<file path="src/rtl/gyro_tilt_sampler.sv">
// rtl/gyro_tilt_sampler.sv - decimating box-average tilt sampler with change interrupt
module gyro_tilt_sampler #(
  parameter int CLK_DIV  = 100000,
  parameter int AVG_LOG2 = 3,
  parameter int DEADBAND = 16
) (
  input  logic               CLK,
  input  logic               RST,
  input  logic signed [15:0] X,
  input  logic signed [15:0] Y,
  input  logic signed [15:0] Z,
  input  logic        [1:0]  ADDR,
  output logic        [31:0] RD_DATA,
  output logic               INTR,
  input  logic               INTR_ACK
);

  localparam int CW = $clog2(CLK_DIV);
  localparam int AW = 16 + AVG_LOG2;
  // AVG_LOG2 = 0 still needs a 1-bit sample counter; it simply stays at 0.
  localparam int SW = (AVG_LOG2 > 0) ? AVG_LOG2 : 1;
  localparam logic [CW-1:0] TICK_LAST = CW'(CLK_DIV - 1);
  localparam logic [SW-1:0] SCNT_LAST = SW'((1 << AVG_LOG2) - 1);
  localparam logic [16:0]   DB        = 17'(DEADBAND);

  typedef enum logic [1:0] {ACCUM, DIVIDE, COMPARE} state_t;

  state_t state, state_next;

  logic [CW-1:0] tick_cnt;
  logic          tick;
  logic [SW-1:0] scnt;
  logic          scnt_full;
  logic          acc_en, div_en, cmp_en;
  logic          over;

  logic signed [AW-1:0] acc_x, acc_y, acc_z;
  logic signed [15:0]   new_x, new_y, new_z;
  logic signed [15:0]   avg_x, avg_y, avg_z;
  logic        [7:0]    seq;
  logic                 intr;

  // |a - b| evaluated at 17 bits so full-scale swings cannot overflow
  function automatic logic [16:0] abs_diff(input logic signed [15:0] a,
                                           input logic signed [15:0] b);
    logic signed [16:0] d;
    d = 17'(a) - 17'(b);
    return d[16] ? 17'(-d) : 17'(d);
  endfunction

  assign tick      = (tick_cnt == TICK_LAST);
  assign scnt_full = (scnt == SCNT_LAST);
  assign over      = (abs_diff(new_x, avg_x) > DB) ||
                     (abs_diff(new_y, avg_y) > DB) ||
                     (abs_diff(new_z, avg_z) > DB);

  // Free-running sample-rate divider; never stalls
  always_ff @(posedge CLK) begin
    if (RST)       tick_cnt <= '0;
    else if (tick) tick_cnt <= '0;
    else           tick_cnt <= tick_cnt + 1'b1;
  end

  // FSM state register
  always_ff @(posedge CLK) begin
    if (RST) state <= ACCUM;
    else     state <= state_next;
  end

  // Next-state and datapath strobes
  always_comb begin
    state_next = state;
    acc_en     = 1'b0;
    div_en     = 1'b0;
    cmp_en     = 1'b0;
    case (state)
      ACCUM: begin
        if (tick) begin
          acc_en = 1'b1;
          if (scnt_full) state_next = DIVIDE;
        end
      end
      DIVIDE: begin
        div_en     = 1'b1;
        state_next = COMPARE;
      end
      COMPARE: begin
        cmp_en     = 1'b1;
        state_next = ACCUM;
      end
      default: state_next = ACCUM;
    endcase
  end

  // Accumulate, divide by window size, publish all axes and SEQ together
  always_ff @(posedge CLK) begin
    if (RST) begin
      acc_x <= '0; acc_y <= '0; acc_z <= '0;
      new_x <= '0; new_y <= '0; new_z <= '0;
      avg_x <= '0; avg_y <= '0; avg_z <= '0;
      scnt  <= '0;
      seq   <= '0;
    end else begin
      if (acc_en) begin
        acc_x <= acc_x + AW'(X);
        acc_y <= acc_y + AW'(Y);
        acc_z <= acc_z + AW'(Z);
        scnt  <= scnt_full ? '0 : scnt + 1'b1;
      end
      if (div_en) begin
        new_x <= 16'(acc_x >>> AVG_LOG2);
        new_y <= 16'(acc_y >>> AVG_LOG2);
        new_z <= 16'(acc_z >>> AVG_LOG2);
        acc_x <= '0; acc_y <= '0; acc_z <= '0;
        scnt  <= '0;
      end
      if (cmp_en) begin
        avg_x <= new_x;
        avg_y <= new_y;
        avg_z <= new_z;
        seq   <= seq + 1'b1;
      end
    end
  end

  // Level interrupt; a new set in COMPARE beats a simultaneous acknowledge
  always_ff @(posedge CLK) begin
    if (RST)                 intr <= 1'b0;
    else if (cmp_en && over) intr <= 1'b1;
    else if (INTR_ACK)       intr <= 1'b0;
  end

  assign INTR = intr;

  // Read port: combinational select of registered state
  always_comb begin
    RD_DATA = '0;
    case (ADDR)
      2'd0: RD_DATA = {{16{avg_x[15]}}, avg_x};
      2'd1: RD_DATA = {{16{avg_y[15]}}, avg_y};
      2'd2: RD_DATA = {{16{avg_z[15]}}, avg_z};
      2'd3: RD_DATA = {15'b0, seq, 8'b0, intr};
      default: RD_DATA = '0;
    endcase
  end

endmodule

</file>
<file path="config.mk">
export PLATFORM = asap7
export DESIGN_NAME = gyro_tilt_sampler
export DESIGN_NICKNAME = d
export VERILOG_FILES = /design/src/rtl/gyro_tilt_sampler.sv
export SDC_FILE = /design/constraint.sdc
export NUM_CORES = 1
export LEC_CHECK = 0
export ABC_AREA = 1
export BUFFER_PORTS_ARGS = -buffer_cell BUFx2_ASAP7_75t_R
export CORE_MARGIN = 2
export CORE_UTILIZATION = 50
export CORNER = BC
export DETAILED_ROUTE_END_ITERATION = 12
export PLACE_DENSITY = 0.8
export SYNTH_ARGS = -nofsm -noshare
export SYNTH_HDL_FRONTEND = slang
export SYNTH_SLANG_ARGS = --single-unit
export TNS_END_PERCENT = 10
</file>
<file path="constraint.sdc">
# times in ps, capacitances in fF
create_clock -name CLK -period 340 [get_ports CLK]
set_input_delay 34 -clock CLK [delete_from_list [all_inputs] [get_ports CLK]]
set_output_delay 34 -clock CLK [all_outputs]
set_load 1 [all_outputs]
</file>
==> flow_summary_export.csv, run 1 <==
group,metric,value,unit
yosys,yosysWarningCount,1,
drt,num_vias,15400,
drt,wirelength,4350,µm
die,die_width,24.6,µm
cts,cts_tree,"done",
yosys,synth-async-reset-ratio,0,%
run_status,violations,"setup timing",
die,rows,75,
timing,relSlewSlack,63.3,%
timing,worst_pin_slew,117,ps
timing,max_freq,2880,MHz
cts,root_buffer,"BUFx4",
cts,clk_latency,67,ps
timing,setup_tns,-7.75,ps
timing,setup_slack,-7.75,ps
global_route,grt_pass1_vias,14600,
global_route,grt_max_degree,80,
timing,maxSlewViolCount,0,
placement,dp_hpwl,3490,µm
critical_path,required,394,ps
yosys,syn-cell-area,212,µm²
yosys,netlist.area_leader.share,25.3,%
yosys,yosysTopAreaCell,"DFFHQNx1",
cts,clk_pin_slew,14,ps
critical_path,worstReg2RegStart,"avg_y[8]",
cells_and_area,drive_above_1_share,38.3,%
global_route,grtUsagem3,18.8,%
drt,firstDrtPassIters,4,
min_path,min-delay-start,"Y[1]",
global_route,grt_usage,8.64,%
yosys,ys_ff_latch,184,
run_status,status,"finished, violations left",
cells_and_area,final_nets,2093,
timing,grt_setup_unrepaired,"yes",
drt,vias_per_cell,7.02,
cts,clkSinkCount,184,
power,power.leakage,190,nW
cells_and_area,antenna_cells,0,
global_route,grt_overflow,0,
power,ir_worst_vdd,0.00366,V
cts,cts_buffers,17,
yosys,synth_common_cells,"INVx1, OA21x2, DFFHQNx1",
global_route,m4_usage,1.74,%
critical_path,critPathKind,"flop to flop",
timing,hold_viol_final,0,
timing,post-route-min-period,348,ps
yosys,yosysMostFrequentCell,"INVx1",
timing,post-route-period-util,102,%
drt,wl_per_cell,1.98,µm
yosys,ys_seq_area_share,25.3,%
die,die_h,24.6,µm
die,start_util,51.0,%
power,p_per_area,7160,mW/mm²
cells_and_area,post-route-util,57.3,%
cells_and_area,syn2layout_area_growth,12.4,%
drt,drt-initial-drc-count,253,
global_route,grt-busiest-layer,"M2",
timing,fin_worst_skew,6.66,ps
critical_path,cp_max_fo,6,
global_route,m2_usage,19.3,%
yosys,synth_nets,1895,
critical_path,crit_start,"avg_y[8]",
die,pin_count,86,
flow_run,drv_cap,0,
cts,htree_levels,4,
critical_path,critPathArrivalTime,402,ps
critical_path,cp-start-kind,"flop",
min_path,min_path_type,"input pin to flop",
critical_path,end_kind,"flop",
drt,drc_errors,0,
placement,portBuffers,85,
placement,gp_congestion,0.574,
yosys,synth-main-ff-cell,"DFFHQNx1",
cts,clockBufferDepth,2,
yosys,syn_inst,1832,
yosys,synth.avg_cell_area,0.116,µm²
yosys,synth.area.top_cells,"DFFHQNx1, OA21x2, XOR2x2",
die,core_area,416,µm²
drt,antenna_left,0,
global_route,grt_first_pass_wirelength,7010,µm
yosys,yosysUniqueCellTypes,38,
die,dieArea,604,µm²
timing,finalSetupViolCount,1,
-- registers in the layout, summed over array words and instances (netlist names) --
signal and count:
new_x 16, acc_z 19, acc_y 19, new_z 16
avg_z 16, state 2, new_y 16, avg_y 16
scnt 3, seq 8, INTR 1, acc_x 19
tick_cnt 17, avg_x 16
-- per-stage QoR --
| step | std cells | setup slack, ps | power, W | hold slack (ps) | cell area (µm²) |
|---|---|---|---|---|---|
| final | 2193 | -7.75 | 0.00170 | 4.38 | 238 |
| after global routing | 2193 | -20.8 | 0.00174 | 2.07 | 238 |
| after CTS | 2190 | -4.21 | 0.00171 | 0.235 | 238 |
| after detailed placement | 2141 | -9.02 | 0.000951 | 36.2 | 230 |
| after global placement | 2141 | -7.46 | 0.000949 | 35.8 | 230 |
| after floorplan | 1832 | -18.9 | 0.000925 | 35.1 | 212 |
-- per-layer routing --
layer | vias up | wire [µm]
M1 | 6260 | -
M2 | 8350 | 1610
M3 | 718 | 2260
M4 | 74 | 401
M5 | 0 | 82
M6 | 0 | 0
M7 | - | 0
-- power by group --
part / switching, W / total, W / internal [W]
Sequential: 0.000000855 / 0.000817 / 0.000816
Clock: 0.000338 / 0.000779 / 0.000441
Combinational: 0.0000587 / 0.000109 / 0.0000500
-- cell type report --
class                   count  area, µm²
fillers                  2102        177
multi-input cells        1256        139
flip-flops and latches    184       53.7
repair buffers            246       20.5
inverters                 325       14.7
clock buffers              23       5.06
well taps                 150       4.37
clock inverters             9       1.06
-- cell families after synthesis --
family / synth area share [%]
adder cells (fa/ha/maj): 1.64
AND/OR/NAND/NOR: 23.4
flip-flops: 25.3
AO/OA/AOI/OAI: 28.8
XOR/XNOR: 11.7
buffers and inverters: 9.22
-- worst paths after layout --
| kind | to | slack, ps | depth (start not counted) |
|---|---|---|---|
| max | INTR | -8 | 21 |
| min | acc_y[1] | 4 | 4 |
| max reg2reg | INTR | -8 | 21 |
| min reg2reg | acc_z[1] | 36 | 1 |
-- critical path: stages (launching register included) --
cell and delay, ps:
DFFHQNx1 43, INVx1 15, NOR2x1 13, NOR2x1 16, NAND2x1 11, OAI21x1 14
AOI22x1 9, NAND2x1 14, OAI21x1 9, OA211x2 26, AO21x1 20, FAx1 20
BUFx6f 20, BUFx3 17, NOR3x1 12, OAI21x1 12, NOR2x1 11, NAND2x1 11
NOR3x1 10, NAND2x1 13, OAI21x1 8, AOI21x1 11
-- timing repair --
action,4_1_cts,5_1_grt
pin swaps,15,9
cloned,0,0
resized for setup,3,1
endpoints found under the setup margin,4,6
hold buffers,9,1
setup buffers,8,2
hold endpoints to repair,8,1
-- cell usage in the layout (no fill, tap or decap), types with 3 or more instances in the layout --
master	synthesis	routed
OA21x2	205	205
NAND2x1	173	172
XOR2x1	3	3
AO221x1	8	8
AO22x1	65	65
NOR2x1	172	172
OR4x1	7	7
XOR2x2	100	100
OAI22x1	3	3
AOI21x1	79	79
INVx3	3	6
BUFx3	0	145
AO21x1	97	95
NOR2x2	13	13
NOR3x1	9	9
NAND2x2	13	14
DFFHQNx1	184	184
INVx2	19	22
NAND3x1	15	15
BUFx12	0	3
AND3x1	40	40
OR5x1	6	6
AND2x2	64	64
FAx1	10	10
BUFx2	66	95
OA22x2	3	3
XNOR2x2	50	50
OA211x2	8	8
INVx1	303	299
OAI21x1	83	83
INVx5	0	4
BUFx6f	1	6
OR2x2	7	7
BUFx10	0	16
MAJx2	11	11
AOI22x1	5	5
Note: power is estimated with default switching activity, not from simulation.
==> inputs of run 2 (changes only) <==
Settings changed: CELL_PAD_IN_SITES_DETAIL_PLACEMENT from default to 1, CELL_PAD_IN_SITES_GLOBAL_PLACEMENT from default to 1, CORE_UTILIZATION 50 to 44, PLACE_DENSITY 0.8 to 0.87.
==> run 2 against run 1 <==
  * The flow still finishes with violations (setup timing)
  * Critical endpoint unchanged
  * Die area grew 11%
  * Routed wire length up 14%
  * Maximum frequency down 2.5%
  * Largest power group is now clock
  * Clock power increased by 25%
  * Sequential share of layout area fell by 0.23 points
  * Clock skew increased by 2.0 ps
==> flow_summary_export.csv, run 2 (same netlist as run 1, synthesis figures left out) <==
group,metric,value,unit
die,pin_count,86,
cells_and_area,fill_cells,3310,
timing,fin_worst_skew,8.69,ps
min_path,min-delay-start,"INTR_ACK",
die,dieArea,673,µm²
drt,wl_per_cell,2.26,µm
cts,clk_latency,65,ps
critical_path,end_kind,"flop",
cts,htree_levels,4,
critical_path,cp_max_fo,4,
timing,post-route-min-period,357,ps
cts,cts_tree,"done",
min_path,min_to,"INTR",
cts,cts_buffers,17,
global_route,grt_first_pass_wirelength,7830,µm
timing,worst_pin_slew,109,ps
drt,vias_per_cell,7.21,
cells_and_area,reg_top3,"acc_x (19), acc_y (19), acc_z (19)",
die,die_h,25.9,µm
drt,firstDrtPassIters,4,
global_route,grt_overflow,0,
die,core_area,472,µm²
timing,hold_viol_final,0,
drt,wirelength,4960,µm
min_path,hold_depth,4,
die,rows,80,
power,ir_worst_vdd,0.00511,V
global_route,grt_max_degree,52,
global_route,grt_pass1_vias,15400,
cts,clkSinkCount,184,
power,p_per_area,7900,mW/mm²
power,fin_total_pwr,0.00190,W
placement,dp_hpwl,3920,µm
drt,antenna_left,0,
timing,setup_slack,-16.7,ps
timing,setup_tns,-58.8,ps
critical_path,critPathArrivalTime,403,ps
cells_and_area,layout_common_cells,"INVx1, OA21x2, DFFHQNx1",
run_status,violations,"setup timing",
cells_and_area,antenna_cells,0,
cells_and_area,final_common_cell,"INVx1",
min_path,min_path_type,"input pin to flop",
global_route,grt_usage,8.84,%
drt,drc_errors,0,
die,start_util,44.9,%
critical_path,cp-start-kind,"flop",
critical_path,worstRegToRegCells,22,
cells_and_area,drive_above_1_share,37.9,%
critical_path,r2r_slack,-17,ps
critical_path,worstReg2RegStart,"avg_y[6]",
cts,clockBufferDepth,2,
timing,hold_ws,4.81,ps
timing,maxSlewViolCount,0,
drt,num_vias,15800,
placement,portBuffers,85,
timing,finalSetupViolCount,5,
cells_and_area,syn2layout_area_growth,13.5,%
critical_path,required,387,ps
drt,drt-initial-drc-count,265,
critical_path,r2r_end,"INTR",
timing,grt_setup_unrepaired,"yes",
power,power.leakage,192,nW
timing,post-route-period-util,105,%
critical_path,critPathKind,"flop to flop",
run_status,status,"finished, violations left",
die,die_width,25.9,µm
cells_and_area,post-route-util,50.9,%
cts,root_buffer,"BUFx8",
cells_and_area,final_nets,2086,
cts,clk_pin_slew,12,ps
timing,relSlewSlack,66.0,%
flow_run,drv_cap,0,
timing,max_freq,2800,MHz
placement,gp_congestion,0.577,
## run 2: changes by cell type in the layout (fill, tap and decap cells not counted), moves of 2 or more
cell / delta
INVx6: +2
BUFx10: -16
CKINVDCx6p67: +3
INVx5: -3
BUFx16f: +16
BUFx2: -6
BUFx3: -2
BUFx12: -3
## run 2: metrics by stage
stage | instance area, µm² | cells | setup WS, ps
after global routing | 241 | 2196 | -28.8
final | 241 | 2196 | -16.7
after CTS | 240 | 2195 | -15.2
after floorplan | 212 | 1832 | -18.9
after detailed placement | 231 | 2154 | -16.1
after global placement | 231 | 2154 | -10.5
## run 2: power breakdown
| part | internal (W) | switching, W |
|---|---|---|
| Combinational | 0.0000492 | 0.0000603 |
| Clock | 0.000563 | 0.000409 |
| Sequential | 0.000818 | 0.000000972 |
## run 2: timing repair
action	in CTS	in global routing
endpoints found under the setup margin	6	8
setup buffers	5	1
pin swaps	6	4
hold buffers	4	0
endpoints found under the hold margin	4	0
resized for setup	1	0
## run 2: critical path, cell delays in order (launching register included)
cell and delay [ps]:
DFFHQNx1 47, BUFx3 17, NAND2x1 9, AOI21x1 14
INVx1 9, OAI21x1 14, AOI22x1 9, NAND2x1 13
OAI21x1 9, OA211x2 27, AO21x1 20, FAx1 20
BUFx6f 19, INVx4 5, NAND2x1 10, XOR2x2 21
NAND2x1 10, NOR2x1 10, NAND2x1 11, NOR3x1 13
NAND2x1 11, OAI21x1 9, AOI21x1 11
## run 2: cell type report
type	instances	area, µm²	share of cell area [%]
Tap cell	160	4.67	1.94
Sequential cell	184	53.7	22.3
Clock inverter	13	2.71	1.13
Clock buffer	19	6.18	2.57
Multi-Input combinational cell	1256	139	57.7
Inverter	325	14.7	6.09
Timing Repair Buffer	239	20.0	8.32
## run 2: layer usage
metal | part of all wire (%) | GRT usage (%) | wire length, µm
M7 | 0 | 0 | 0
M6 | 0 | 0 | 0
M5 | 2.4 | 1.93 | 118
M4 | 6.7 | 1.78 | 335
M3 | 53 | 19.7 | 2630
M2 | 38 | 19.0 | 1880
## run 2: worst max path at each step
stage,start,end,slack (ps)
2_1_floorplan,avg_y[8],INTR,-19
3_3_place_gp,Z[0],acc_z[17],-11
3_5_place_dp,Z[0],acc_z[15],-16
4_1_cts,acc_z[0],acc_z[15],-15
5_1_grt,acc_z[0],acc_z[15],-29
6_report,avg_y[6],INTR,-17
==> inputs of run 3 (changes only) <==
Settings changed: BUFFER_PORTS_ARGS -buffer_cell BUFx2_ASAP7_75t_R to default, CORE_UTILIZATION 44 to 46, DONT_BUFFER_PORTS from default to 1, PLACE_DENSITY 0.87 to 0.88.
==> run 3 against run 2 <==
  * The flow still finishes with violations (setup timing)
  * Register-to-register slack got worse by 6 ps
  * Hold slack got worse by 1.7 ps
  * Design area decreased by 0.91%
  * Critical path depth decreased by 1
  * Total power increased by 2.1%
  * Largest cell class unchanged
==> flow_summary_export.csv, run 3 (same netlist as run 1, synthesis figures left out) <==
group,metric,value,unit
power,p_per_area,8130,mW/mm²
timing,relSlewSlack,59.4,%
run_status,violations,"setup timing",
timing,post-route-min-period,363,ps
timing,hold_viol_final,0,
drt,drt-initial-drc-count,192,
power,ir_worst_vdd,0.00500,V
min_path,min_path_type,"input pin to flop",
cells_and_area,layout_common_cells,"INVx1, OA21x2, DFFHQNx1",
cells_and_area,stdcell_count,2153,
drt,vias_per_cell,7.35,
timing,hold_ws,3.12,ps
placement,portBuffers,0,
global_route,grt_max_degree,61,
global_route,grt_overflow,0,
cells_and_area,final_nets,2047,
drt,drc_errors,0,
die,core_area,450,µm²
timing,post-route-period-util,107,%
placement,dp_hpwl,3830,µm
cts,cts_tree,"done",
drt,wl_per_cell,2.37,µm
drt,wirelength,5110,µm
timing,finalSetupViolCount,5,
cells_and_area,syn2layout_area_growth,12.5,%
power,power.leakage,192,nW
timing,maxSlewViolCount,0,
timing,fin_worst_skew,6.50,ps
global_route,grt_first_pass_wirelength,7950,µm
cells_and_area,final_common_cell,"INVx1",
drt,firstDrtPassIters,4,
critical_path,cp-start-kind,"flop",
timing,grt_setup_unrepaired,"yes",
drt,num_vias,15800,
cells_and_area,fin_area,238,µm²
global_route,grt_usage,9.40,%
die,die_width,25.5,µm
critical_path,cp_max_fo,7,
cells_and_area,drive_above_1_share,36.9,%
die,start_util,47.0,%
timing,setup_tns,-42.6,ps
cts,clk_pin_slew,14,ps
placement,gp_congestion,0.578,
cells_and_area,multi_input_area,139,µm²
cts,clkSinkCount,184,
critical_path,crit_start,"avg_y[8]",
flow_run,drv_cap,0,
timing,max_freq,2760,MHz
global_route,grt_pass1_vias,15400,
cells_and_area,fill_cells,3147,
cts,clk_latency,63,ps
critical_path,end_kind,"flop",
placement,placed_cell_area,225,µm²
timing,worst_pin_slew,130,ps
drt,wl_m4,454,µm
run_status,status,"finished, violations left",
drt,wl_m2,1850,µm
cells_and_area,antenna_cells,0,
cts,root_buffer,"BUFx8",
critical_path,required,396,ps
timing,setup_slack,-22.5,ps
placement,dp.cells,2075,
critical_path,critPathArrivalTime,419,ps
drt,wl_m3,2660,µm
cts,htree_levels,4,
die,pin_count,86,
cells_and_area,seqCellArea,53.7,µm²
die,die_h,25.5,µm
critical_path,worstReg2RegStart,"avg_y[8]",
die,dieArea,648,µm²
placement,pre_cts_slack,-13.7,ps
drt,antenna_left,0,
cts,cts_buffers,17,
cells_and_area,reg_top3,"acc_x (19), acc_y (19), acc_z (19)",
critical_path,critPathKind,"flop to flop",
cts,clockBufferDepth,2,
min_path,min-delay-start,"INTR_ACK",
critical_path,r2r_slack,-23,ps
die,rows,78,
-- run 3: cell count changes in the layout (fill, tap and decap cells not counted), sizes merged --
cell,before,now
CKINVDC,6,5
BUF,258,222
INV,332,330
-- run 3: through the flow --
stage | power (W) | util (%)
3_3_place_gp | 0.000926 | 50.0
5_1_grt | 0.00196 | 52.9
3_5_place_dp | 0.000928 | 50.0
6_report | 0.00194 | 52.9
2_1_floorplan | 0.000925 | -
4_1_cts | 0.00194 | 52.9
-- run 3: final timing paths --
path | end | cells after the start
setup / recovery | INTR | 21
hold / removal | INTR | 4
setup reg to reg | INTR | 21
hold reg to reg | acc_y[1] | 1
-- run 3: cell type report --
cell class / instances / share of cell area, %
clock buffers: 22 / 2.99
clock inverters: 10 / 0.868
inverters: 325 / 6.15
multi-input cells: 1256 / 58.3
flip-flops and latches: 184 / 22.5
well taps: 156 / 1.91
repair buffers: 200 / 7.27
-- run 3: critical path, cell delays in order, from the launching register on --
cell,delay (ps)
DFFHQNx1,45
INVx1,15
NOR2x1,13
NOR2x1,17
NAND2x1,12
OAI21x1,15
AOI22x1,10
NAND2x1,15
OAI21x1,9
OA211x2,27
AO21x1,20
FAx1,21
BUFx6f,20
BUFx3,14
NAND2x1,7
OA21x2,14
AO21x1,15
OR4x1,28
NOR2x1,10
NAND2x1,8
OAI21x1,10
AOI21x1,8
-- run 3: timing repair --
action                                 4_1_cts  5_1_grt
endpoints found under the hold margin       22        0
hold buffers                                35        0
setup endpoints to repair                    5        6
setup buffers                                8        3
pin swaps                                   15       11
resized for setup                            5        1
-- run 3: report_power, final --
part	switching (W)	total [W]	internal, W
Sequential	0.000000882	0.000819	0.000818
Combinational	0.0000492	0.0000917	0.0000424
Clock	0.000395	0.00103	0.000634
-- run 3: metal layers --
metal | up-vias | share of wire, % | track usage, %
M1 | 6164 | - | -
M2 | 8789 | 36 | 19.8
M3 | 754 | 52 | 20.9
M4 | 117 | 8.9 | 2.38
M5 | 0 | 2.8 | 2.06
M6 | 0 | 0 | 0
M7 | - | 0 | 0
